===== config.mk =====
export PLATFORM = asap7
export DESIGN_NAME = fifo_rd_stream
export DESIGN_NICKNAME = d
export VERILOG_FILES = /design/src/rtl/fifo_pkg.sv /design/src/rtl/fifo_rd_buf.sv /design/src/rtl/fifo_rd_stream.sv
export SDC_FILE = /design/constraint.sdc
export NUM_CORES = 1
export LEC_CHECK = 0
export ABC_AREA = 1
export ABC_CLOCK_PERIOD_IN_PS = 370
export BUFFER_PORTS_ARGS = -buffer_cell BUFx2_ASAP7_75t_R
export CORE_AREA = 1 1 10.5 17.8
export CORNER = TC
export CTS_CLUSTER_SIZE = 8
export DETAILED_ROUTE_END_ITERATION = 12
export DIE_AREA = 0 0 11.5 18.8
export PLACE_DENSITY = 0.42
export SYNTH_ARGS = -nofsm -noshare
export SYNTH_HDL_FRONTEND = slang
export SYNTH_SLANG_ARGS = --single-unit

===== constraint.sdc =====
# times in ps, capacitances in fF
create_clock -name clkb -period 370 [get_ports clkb]
set_input_delay 74 -clock clkb [delete_from_list [all_inputs] [get_ports clkb]]
set_output_delay 74 -clock clkb [all_outputs]
set_load 2 [all_outputs]

===== src/rtl/fifo_pkg.sv =====
// fifo_pkg: widths and depths shared by the async FIFO read side and its stream adapter
package fifo_pkg;
    localparam int DATA_WIDTH = 8;
    localparam int BUF_DEPTH  = 4;
    localparam int BUF_PTR_W  = 2;
    localparam int CNT_W      = 16;
endpackage


===== src/rtl/fifo_rd_buf.sv =====
// fifo_rd_buf: 4-entry circular buffer holding words read from the FIFO until the stream pops them
//   i_clk/i_rst  clock and sync active-high reset
//   i_flush      drop all entries at the next edge
//   i_push/i_data  write one word at the tail
//   i_pop        remove the head word (ignored when empty)
//   o_count      occupancy 0..4, o_valid = non-empty, o_data = head word or 0 when empty
module fifo_rd_buf #(
    parameter int DATA_WIDTH = fifo_pkg::DATA_WIDTH
) (
    input  logic                          i_clk,
    input  logic                          i_rst,
    input  logic                          i_flush,
    input  logic                          i_push,
    input  logic [DATA_WIDTH-1:0]         i_data,
    input  logic                          i_pop,
    output logic [fifo_pkg::BUF_PTR_W:0]  o_count,
    output logic                          o_valid,
    output logic [DATA_WIDTH-1:0]         o_data
);
    import fifo_pkg::*;

    logic [DATA_WIDTH-1:0] r_mem [BUF_DEPTH];
    logic [BUF_PTR_W-1:0]  r_wr_ptr;
    logic [BUF_PTR_W-1:0]  r_rd_ptr;
    logic [BUF_PTR_W:0]    r_count;
    logic                  w_pop;

    assign o_valid = r_count != '0;
    assign o_data  = o_valid ? r_mem[r_rd_ptr] : '0;
    assign o_count = r_count;
    assign w_pop   = i_pop && o_valid;

    // Storage is deliberately not reset; occupancy alone decides what is visible.
    always_ff @(posedge i_clk) begin
        if (i_push) r_mem[r_wr_ptr] <= i_data;
    end

    always_ff @(posedge i_clk) begin
        if (i_rst || i_flush) begin
            r_wr_ptr <= '0;
            r_rd_ptr <= '0;
            r_count  <= '0;
        end else begin
            if (i_push) r_wr_ptr <= r_wr_ptr + 1'b1;
            if (w_pop) r_rd_ptr <= r_rd_ptr + 1'b1;
            r_count <= r_count + {{BUF_PTR_W{1'b0}}, i_push} - {{BUF_PTR_W{1'b0}}, w_pop};
        end
    end
endmodule


===== src/rtl/fifo_rd_stream.sv =====
// fifo_rd_stream: converts the FIFO rd_en/empty/registered-data port into a valid/ready stream
//   clkb/rstb   read-domain clock and sync active-high reset (shared with the FIFO read side)
//   fifo_empty/fifo_data/fifo_rd_en  FIFO read port; data arrives the cycle after an accepted read
//   flush       drop buffered and in-flight words at the next edge
//   m_data/m_valid/m_ready  output stream
//   buf_count   buffer occupancy 0..4, word_cnt  wrapping count of delivered words
module fifo_rd_stream #(
    parameter int DATA_WIDTH = fifo_pkg::DATA_WIDTH,
    parameter int BUF_DEPTH  = fifo_pkg::BUF_DEPTH
) (
    input  logic                          clkb,
    input  logic                          rstb,
    input  logic                          fifo_empty,
    input  logic [DATA_WIDTH-1:0]         fifo_data,
    output logic                          fifo_rd_en,
    input  logic                          flush,
    output logic [DATA_WIDTH-1:0]         m_data,
    output logic                          m_valid,
    input  logic                          m_ready,
    output logic [fifo_pkg::BUF_PTR_W:0]  buf_count,
    output logic [fifo_pkg::CNT_W-1:0]    word_cnt
);
    import fifo_pkg::*;

    logic                 r_pending;
    logic [CNT_W-1:0]     r_word_cnt;
    logic                 w_room;

    // Reserve a slot for the in-flight word so a read is only issued when it is sure to fit;
    // only registered state is used, keeping m_ready off the rd_en path.
    assign w_room     = (buf_count + {{BUF_PTR_W{1'b0}}, r_pending}) < (BUF_PTR_W+1)'(BUF_DEPTH);
    assign fifo_rd_en = !rstb && !flush && !fifo_empty && w_room;
    assign word_cnt   = r_word_cnt;

    always_ff @(posedge clkb) begin
        if (rstb || flush) r_pending <= 1'b0;
        else r_pending <= fifo_rd_en && !fifo_empty;
    end

    always_ff @(posedge clkb) begin
        if (rstb) r_word_cnt <= '0;
        else if (m_valid && m_ready) r_word_cnt <= r_word_cnt + CNT_W'(1);
    end

    fifo_rd_buf #(.DATA_WIDTH(DATA_WIDTH)) u_buf (
        .i_clk   (clkb),
        .i_rst   (rstb),
        .i_flush (flush),
        .i_push  (r_pending),
        .i_data  (fifo_data),
        .i_pop   (m_ready),
        .o_count (buf_count),
        .o_valid (m_valid),
        .o_data  (m_data)
    );
endmodule

# == After elaboration in Yosys (flattened, before gate mapping) ==
# Memories as Yosys holds them, arrays and structs flattened. A register that Yosys moved wholly into a read port is not among the register bits.
# Index checks and enable logic that the tools add are counted.
# totals
regBits,24
latchBits,0
mem_bits_rw,32
rom_bits,0
input_bits,13
word_cells,27
memories,1
# mem_list
memory,depth,word_bits,rd,rd_clocked_by_memory_dff,write_ports,line_no,source
u_buf.r_mem,4,8,1,1,1,fifo_rd_buf.sv:22,logic [DATA_WIDTH-1:0] r_mem [BUF_DEPTH];
# op_classes
add_sub_neg,5
n_mul,0
n_div,0
n_lt_le_gt_ge,1
eq_ne,0
n_shift,0
mux,5
n_bitwise,0
reduce_logical,10
# ops
op,count
adder 16 x 1 -> 16 bit (second input constant),1
2-to-1 mux 8 bit,1
logical AND 1 bit,5
adder 2 x 1 -> 2 bit (second input constant),2
2-to-1 mux 2 bit,2
adder 3 x 1 -> 3 bit,1
logical NOT 1 bit,3
less-than comparator 3 bit (second input constant),1
nonzero test 3 bit,1
subtractor 3 x 1 -> 3 bit,1
2-to-1 mux 1 bit,2
logical OR 1 bit,1

# == Longest topological paths before layout ==
# Gate-level depths: netlist of the first run.
# depth
word_depth,5
ltp_mapped,7
mapped_depth_nobuf,7

# == Modules after synthesis ==
# A second synthesis of the first run with hierarchy kept.
# hier_totals
hier_cells,344
area_unflattened_um2,44.498
# by_module_without_submodules
module,n_inst,cells_per_inst,area_per_inst_um2,seq_area_each_um2
fifo_rd_buf,1,222,29.189,11.956
fifo_rd_stream,1,122,15.309,4.957

# == Least setup slack after synthesis of the first run ==
# Ideal clock, no wire load.
# synth_timing
kind,register -> output
startpoint,register (tool-made name)
endpoint,output port m_data[5]
t_arrival_ps,194.2
slack_ps,101.8
path_stages_with_launch,7
path_cell_list,DFFHQNx1 -> BUFx2 -> INVx1 -> BUFx2 -> AO21x1 -> AO21x1 -> AOI21x1
# synth_rtl
item,line_no,source
end: declaration,fifo_rd_stream.sv:17,"output logic [DATA_WIDTH-1:0] m_data,"

==> summary.md, run 1 <==
| Metric | Value |
|---|---|
| Total gr overflow | `0` |
| Final #Nets | `354` |
| Die area | `216.2 sq um` |
| RSZ-0062 raised after global routing | `false` |
| Die Span X | `11.50 microns` |
| Wire length per cell | `1.678 microns` |
| Area leader, netlist | `DFFHQNx1` |
| Worst hold path class | `primary input to register` |
| Gate Count Post-Synth | `300` |
| Critical path launch point type | `register` |
| Syn avg cell area | `0.1288 sq um` |
| Power Dens Cells | `8063 mW/mm^2` |
| Drt via density | `5.328` |
| First-pass GRT wire length | `1275 microns` |
| Synth Register Bits | `58` |
| Period minus WS final | `342.5 ps` |
| XOR/XNOR Fraction of Synth Area | `1.660%` |
| CP arrival | `269 ps` |
| Commonest non-fill, non-tap cells in the layout | `59 x AO21x1, 58 x DFFHQNx1, 42 x NOR2x1` |
| Max H-tree Level | `3` |
| Largest net degree at the start of global routing | `18` |
| Status | `complete, no violations` |
| Number of setup buffers added after CTS | `0` |
| Adder-Cell Fraction of Synth Area | `0%` |
| Fin cells | `466` |
| Worst ir drop on vdd | `1499 uV` |
| RD Place Congestion | `0.5090` |
| Root buf cell | `BUFx4` |
| Clk pin slew, worst setup/hold paths | `20 ps` |
| WS Path Type | `register to output pin` |
| Row cnt | `61` |
| 1st-pass router iterations | `2` |
| Final period util | `92.57%` |
| Clock sink count | `58` |
| I/O pin count | `42` |
| Skew-Pair Late Insertion Delay | `61 ps` |
| Fin. Hold Viols | `0` |
| Crit Path Max Fanout | `16` |
| Die height | `18.80 microns` |
| Post-Syn Nets | `313` |
| Dpl hpwl | `580.8 microns` |
| Total CTS buffers | `9` |
| Final setup fails | `0` |
| Final Skew | `3.608 ps` |
| Initial Util | `24.83%` |
| Max Slew Vio Count | `0` |
| Max-slew headroom | `51.18%` |
| Total wire length | `782 microns` |
| DR iter-0 viols | `50` |
| Synth top area cells | `DFFHQNx1 44%, AO21x1 13%, NOR2x1 9.5%` |
| PortBufs | `41` |
| R2R depth | `6` |
| Core box area | `155.6 sq um` |
| CTS tree | `built` |
| Post-route DRC | `0` |
| Post-route ant nets | `0` |
| Cts hold-fix bufs | `0` |
| Worst Tran Pin Value | `156.2 ps` |
| Fmax | `2920 MHz` |
| Vias in the first global route | `2536` |
| Synth Flop Type | `DFFHQNx1` |
| Sequential area share after synthesis | `43.76%` |
| Synth warnings | `1` |
| DR vias | `2483` |
| Largest family of logic cells by synthesized area | `simple AND/OR/NAND/NOR gates` |
| Fraction of layout cells with a size suffix above 1 | `26.16%` |
| Post-synthesis compound-gate area fraction | `24.03%` |
| Most common cell after layout, fill and taps aside | `AO21x1` |
| Yosys top cell area share | `43.76%` |
| Max Buffers Root-to-Sink | `2` |
| Max_cap viols | `0` |
| Leak | `39.64 nW` |
| Post-synth ARST share | `0%` |
| Post-cts resize count | `0` |
| Placed insts | `452` |
| ANT cells | `0` |
| Cell variety after synth | `23` |
| Fin Setup TNS | `0 ps` |
| Area growth, synth to finish | `18.63%` |
| Synthesized area | `38.65 sq um` |
| Total GRT Usage | `4.776%` |
| Area share of and/or/nand/nor cells after synthesis | `24.29%` |
| Critical path endpoint category | `output pin` |
| Worst Hold Depth | `2` |
| CP Data Required Time | `296 ps` |
-- worst paths after layout --
check,slack [ps],endpoint,from
setup reg to reg,106,word_cnt[5]$_SDFFE_PP0P_,u_buf.o_count[0]$_SDFF_PP0_
hold / removal,30,r_pending$_SDFF_PP0_,fifo_empty
hold reg to reg,64,register,u_buf.r_rd_ptr[0]$_SDFFE_PP0P_
setup / recovery,27,m_data[3],register
-- area by class of cell --
| cell class | count | area [sq um] |
|---|---|---|
| Clock buffer | 12 | 1.268 |
| Multi-Input combinational cell | 197 | 19.32 |
| Sequential cell | 58 | 16.91 |
| Clock inverter | 2 | 0.1458 |
| Inverter | 31 | 1.400 |
| Fill cell | 767 | 109.8 |
| Timing Repair Buffer | 44 | 3.251 |
| Tap cell | 122 | 3.558 |
-- registers in the layout, summed over array words and instances, names as in the netlist, named ones only --
register	count
word_cnt	16
u_buf.r_rd_ptr	2
u_buf.o_count	3
r_pending	1
u_buf.r_wr_ptr	2
u_buf.r_mem	32
-- per-layer routing --
metal  wire length, microns  track usage, %
M7                        0               0
M6                        0               0
M5                       33           2.056
M3                      413           10.39
M4                       47           1.700
M2                      288           9.124
-- worst max-delay path, cell delays in order (launching register included) --
cell and delay (ps):
DFFHQNx1 56, INVx1 49, AO21x1 38, AO21x1 24, AOI21x1 12, BUFx2 27
-- power breakdown --
| part | switching [mW] | internal [mW] | total [mW] |
|---|---|---|---|
| sequential | 0.00596 | 0.198 | 0.204 |
| combinational | 0.0180 | 0.0204 | 0.0384 |
| clock | 0.0669 | 0.0605 | 0.127 |
| total | 0.0909 | 0.279 | 0.370 |
-- kinds of logic after synthesis --
logic type	Yosys count
compound gates	94
flops	58
xor+xnor	4
buf+inv	45
simple gates	99
-- synthesized netlist by cell type (3+ instances only) --
master / number
AND2x2: 5
AND3x1: 14
AO21x1: 59
AOI21x1: 12
BUFx2: 14
DFFHQNx1: 58
INVx1: 29
NAND2x1: 23
NAND2x2: 3
NAND3x1: 3
NOR2x1: 42
NOR2x2: 3
OA21x2: 13
OAI21x1: 7
XOR2x2: 4
-- per-stage QoR --
step	hold WS, ps	utilization, %	total power, mW	area [sq um]	setup slack (ps)
4_1_cts	28.12	29.46	0.3733	45.85	20.46
6_report	29.73	29.46	0.3697	45.85	27.49
2_1_floorplan	59.49	-	0.2424	38.65	101.8
3_5_place_dp	64.48	28.55	0.2502	44.44	67.14
5_1_grt	27.05	29.46	0.3823	45.85	8.467
3_3_place_gp	64.36	28.55	0.2501	44.44	68.63
(Power assumes the default switching activity.)
==> run 2, diff against run 1 <==
ABC_CLOCK_PERIOD_IN_PS = 375   (was 370)
clock period = 375 ps   (was 370 ps; I/O delays follow)
==> run 2 against run 1 <==
Compared with the run above: first-iteration DRC count fell by 34%; hold slack gained 0.57 ps; sequential power about the same; highest routed layer unchanged.
==> summary.md, run 2 (synthesis gave the netlist of run 1 again) <==
| Metric | Value |
|---|---|
| Vias in the first global route | `2539` |
| DR vias | `2483` |
| Total power | `0.3809 mW` |
| M4 wire length | `41 microns` |
| Max Slew Vio Count | `0` |
| Top Layer Used | `M5` |
| Max_cap viols | `0` |
| CTS tree | `built` |
| Die Span X | `11.50 microns` |
| Commonest non-fill, non-tap cells in the layout | `59 x AO21x1, 58 x DFFHQNx1, 42 x NOR2x1` |
| Biggest register | `u_buf.r_mem` |
| Fraction of layout cells with a size suffix above 1 | `26.16%` |
| Max reg flops | `32` |
| Fin cells | `466` |
| Crit Path Max Fanout | `16` |
| Hold_ws | `30.29 ps` |
| RD Place Congestion | `0.5081` |
| Pre-CTS setup slack | `70.33 ps` |
| First-pass GRT wire length | `1256 microns` |
| CP arrival | `268 ps` |
| Leak | `40.04 nW` |
| Final Skew | `3.061 ps` |
| Total gr overflow | `0` |
| Worst ir drop on vdd | `1566 uV` |
| ANT cells | `0` |
| Power Dens Cells | `8266 mW/mm^2` |
| Final #Nets | `354` |
| Root buf cell | `BUFx4` |
| CP Cell Sequence | `INVx1 -> AO21x1 -> AO21x1 -> AOI21x1 -> BUFx2` |
| Core box area | `155.6 sq um` |
| PortBufs | `41` |
| Setup WS post-layout | `32.20 ps` |
| Critical path endpoint category | `output pin` |
| WS Path Type | `register to output pin` |
| Die area | `216.2 sq um` |
| DR WL M3 | `416 microns` |
| CP Data Required Time | `300 ps` |
| Max-slew headroom | `51.35%` |
| Buf/Inv on CP | `2` |
| Max H-tree Level | `3` |
| Area growth, synth to finish | `19.20%` |
| Number of setup buffers added after CTS | `0` |
| Cell mode on critical path | `AO21x1` |
| Fin. Hold Viols | `0` |
| Die height | `18.80 microns` |
| Post-route cell area | `46.07 sq um` |
| 1st-pass router iterations | `3` |
| Total GRT Usage | `4.703%` |
| Wire length per cell | `1.680 microns` |
| Row cnt | `61` |
| Fin Setup TNS | `0 ps` |
| Placed insts | `452` |
| Clk pin slew, worst setup/hold paths | `19 ps` |
| Wl on M2 | `290 microns` |
| DP Area | `44.44 sq um` |
| Skew-Pair Late Insertion Delay | `61 ps` |
| CP max-delay cell | `DFFHQNx1` |
| Max Buffers Root-to-Sink | `2` |
| Initial Util | `24.83%` |
| Post-cts resize count | `0` |
| Worst hold path class | `primary input to register` |
| Post-route DRC | `0` |
| Clock sink count | `58` |
| I/O pin count | `42` |
| Fmax | `2917 MHz` |
| Most common cell after layout, fill and taps aside | `AO21x1` |
| Status | `complete, no violations` |
| Critical path launch point type | `register` |
| Cts hold-fix bufs | `0` |
| Post-route ant nets | `0` |
| Layout Utilization | `29.60%` |
| Largest net degree at the start of global routing | `18` |
| DR iter-0 viols | `33` |
| Final period util | `91.41%` |
| Drt via density | `5.328` |
| Top delay family on crit path | `buffers and inverters` |
| Period minus WS final | `342.8 ps` |
| Total CTS buffers | `9` |
| Total wire length | `783 microns` |
| Final setup fails | `0` |
| Crit path largest cell delay | `55 ps` |
| RSZ-0062 raised after global routing | `false` |
| Dpl hpwl | `585.7 microns` |
| Worst Tran Pin Value | `155.7 ps` |
run 2: power breakdown:
part / switching, mW / internal [mW] / leakage (nW)
combinational: 0.0177 / 0.0201 / 25.2
clock: 0.0659 / 0.0759 / 2.04
sequential: 0.00584 / 0.195 / 12.8
run 2: cell type report:
type	instances	area, sq um
Clock buffer	13	1.560
Clock inverter	1	0.07290
Fill cell	789	109.6
Inverter	31	1.400
Multi-Input combinational cell	197	19.32
Sequential cell	58	16.91
Tap cell	122	3.558
Timing Repair Buffer	44	3.251
run 2: worst paths after layout:
path / start / endpoint / slack (ps) / depth (start not counted)
setup reg to reg: u_buf.o_count[0]$_SDFF_PP0_ / word_cnt[5]$_SDFFE_PP0P_ / 115 / 6
setup / recovery: register / m_data[3] / 32 / 5
hold / removal: fifo_empty / r_pending$_SDFF_PP0_ / 30 / 2
hold reg to reg: u_buf.r_mem[3][2]$_DFFE_PP_ / u_buf.r_mem[3][2]$_DFFE_PP_ / 65 / 2
run 2: worst reg2reg max path, stage delays in order (launching register included):
cell      delay (ps)
DFFHQNx1          73
NAND2x2           26
OAI21x1           24
BUFx3             36
NOR2x1            29
AND3x1            38
OA21x2            25
run 2: per-layer routing:
metal	global-route usage, %	vias to the layer above
M1	-	1059
M2	8.647	1310
M3	10.38	83
M4	1.864	31
M5	2.018	0
M6	0	0
M7	0	-
==> run 3, diff against run 2 <==
ABC_AREA = not set   (was 1)
CORE_AREA = 1 1 10.6 17.8   (was 1 1 10.5 17.8)
DIE_AREA = 0 0 11.6 18.8   (was 0 0 11.5 18.8)
==> run 3 against run 2 <==
Compared with the run above: sequential share of layout area up 0.19 points; setup slack got worse by 4.9 ps; synthesized area up 0.56%; clock skew hardly changed; non-clock buffer count unchanged; routed wire length down 6.8%; global-route usage shrank 0.42 points; final cell count is 1.5% higher; first-iteration DRC count grew 70%; core utilization fell by 0.48 points; largest cell class unchanged; largest power group unchanged; highest routed layer unchanged.
==> summary.md, run 3 <==
| Metric | Value |
|---|---|
| Fin. Hold Viols | `0` |
| Final #Nets | `359` |
| FF-to-FF setup slack | `43 ps` |
| RSZ-0062 raised after global routing | `false` |
| Synth Register Bits | `58` |
| CTS tree | `built` |
| Critical path endpoint category | `output pin` |
| Synth Flop Type | `DFFHQNx1` |
| Fmax | `2876 MHz` |
| Filler cells | `812` |
| Gate Count Post-Synth | `311` |
| Skew-Pair Late Insertion Delay | `61 ps` |
| Max-slew headroom | `50.82%` |
| Initial Util | `24.69%` |
| Worst ir drop on vdd | `1689 uV` |
| Root buf cell | `BUFx4` |
| Max Buffers Root-to-Sink | `2` |
| Max_cap viols | `0` |
| Top delay family on crit path | `flip-flops` |
| CP arrival | `273 ps` |
| Biggest register | `u_buf.r_mem` |
| Final period util | `92.72%` |
| Wl on M2 | `289 microns` |
| DR WL M3 | `364 microns` |
| Fraction of layout cells with a size suffix above 1 | `34.19%` |
| Core box area | `157.4 sq um` |
| M3 Use GR | `8.875%` |
| M4 wire length | `46 microns` |
| Die Span X | `11.60 microns` |
| RD Place Congestion | `0.4960` |
| Worst hold path class | `primary input to register` |
| PortBufs | `41` |
| Row cnt | `61` |
| M4 GRT Util | `1.626%` |
| Drt via density | `5.288` |
| Hold_ws | `34.09 ps` |
| WS Path Type | `register to output pin` |
| Total GRT Usage | `4.286%` |
| CP Cell Sequence | `AND3x2 -> INVx1 -> OA21x2 -> BUFx2` |
| Critical path launch point type | `register` |
| Clock sink count | `58` |
| Post-synth ARST share | `0%` |
| Max reg flops | `32` |
| Crit Path Max Fanout | `12` |
| Number of setup buffers added after CTS | `0` |
| First-pass GRT wire length | `1157 microns` |
| R2R depth | `5` |
| Leak | `42.54 nW` |
| Syn avg cell area | `0.1250 sq um` |
| Total CTS buffers | `9` |
| CP Data Required Time | `300 ps` |
| Commonest non-fill, non-tap cells in the layout | `58 x DFFHQNx1, 45 x INVx1, 41 x BUFx2` |
| Wire length per cell | `1.543 microns` |
| Cts hold-fix bufs | `0` |
| ANT cells | `0` |
| CP max-delay cell | `DFFHQNx1` |
| Post-route DRC | `0` |
| Total gr overflow | `0` |
| Gr busiest metal | `M3` |
| Worst Hold Depth | `3` |
| Status | `complete, no violations` |
| CP Depth | `4` |
| Period minus WS final | `347.7 ps` |
| 1st-pass router iterations | `4` |
| Sequential area share after synthesis | `43.51%` |
| Vias in the first global route | `2423` |
| Final Skew | `3.017 ps` |
| Max Slew Vio Count | `0` |
| Commonest cells post-synth | `58 x DFFHQNx1, 46 x INVx1, 30 x NAND2x1` |
| Final setup fails | `0` |
| Max H-tree Level | `3` |
| Crit path largest cell delay | `70 ps` |
| Post-cts resize count | `0` |
| Power Dens Cells | `8379 mW/mm^2` |
| Total wire length | `730 microns` |
| Worst Tran Pin Value | `157.4 ps` |
| Reg area | `16.91 sq um` |
| Most common cell after layout, fill and taps aside | `DFFHQNx1` |
| Dpl hpwl | `515.3 microns` |
| I/O pin count | `42` |
| Multi-input combinational cell area | `18.31 sq um` |
| Synthesized area | `38.87 sq um` |
| Synth top area cells | `DFFHQNx1 44%, NAND2x1 6.8%, OA211x2 5.7%` |
| Post-route ant nets | `0` |
| Clk pin slew, worst setup/hold paths | `20 ps` |
| Die height | `18.80 microns` |
| Buf/Inv on CP | `2` |
| Cell variety after synth | `23` |
| Post-Syn Nets | `324` |
| Die area | `218.1 sq um` |
| Count leader, synth | `DFFHQNx1` |
| Fin Setup TNS | `0 ps` |
| GR Util M2 | `8.435%` |
| DR vias | `2501` |
| Yosys top cell area share | `43.51%` |
| DR iter-0 viols | `56` |
| Area leader, netlist | `DFFHQNx1` |
| Area growth, synth to finish | `17.93%` |
| Synth warnings | `1` |
| Largest net degree at the start of global routing | `33` |
-- run 3: area by class of cell --
cell class                 instances  area share (%)
timing repair buffer              44           7.093
tap                              122           7.761
multi-input combinational        187           39.95
inverter                          46           4.421
clock inverter                     3          0.4771
sequential                        58           36.90
clock buffer                      13           3.403
-- run 3: cell families after synthesis --
kind of cell	count (synthesis)	synth area share, %
buffers and inverters	66	9.377
AO/OA/AOI/OAI	68	17.89
flip-flops	58	43.51
AND/OR/NAND/NOR	109	25.06
XOR/XNOR	10	4.164
-- run 3: through the flow --
step | worst slack [ps] | cells | utilization (%) | power [mW] | cell area, sq um
2_1_floorplan | 58.34 | 311 | - | 0.2379 | 38.87
3_3_place_gp | 31.51 | 457 | 27.98 | 0.2441 | 44.05
3_5_place_dp | 30.98 | 457 | 27.98 | 0.2441 | 44.05
4_1_cts | 5.719 | 473 | 29.11 | 0.3891 | 45.82
5_1_grt | 11.79 | 473 | 29.12 | 0.3971 | 45.84
6_report | 27.29 | 473 | 29.12 | 0.3841 | 45.84
-- run 3: tightest hold or removal path, delay by kind of cell --
kind	cells	cell delay (ps)
buf+inv	2	20
simple gates	1	14
-- run 3: metal layers --
layer / vias up / share of wire (%)
M1: 1080 / -
M2: 1313 / 40
M3: 78 / 50
M4: 30 / 6.3
M5: 0 / 4.0
M6: 0 / 0
M7: - / 0
-- run 3: path summary, 6_finish.rpt --
path / from / end
max: u_buf.o_count[1]$_SDFF_PP0_ / m_data[6]
min: fifo_empty / r_pending$_SDFF_PP0_
max reg2reg: word_cnt[2]$_SDFFE_PP0P_ / word_cnt[15]$_SDFFE_PP0P_
min reg2reg: u_buf.r_mem[3][5]$_DFFE_PP_ / u_buf.r_mem[3][5]$_DFFE_PP_
-- run 3: power breakdown --
group          internal [mW]  switching (mW)
Sequential             0.195         0.00689
Clock                 0.0780          0.0698
Combinational         0.0205          0.0140
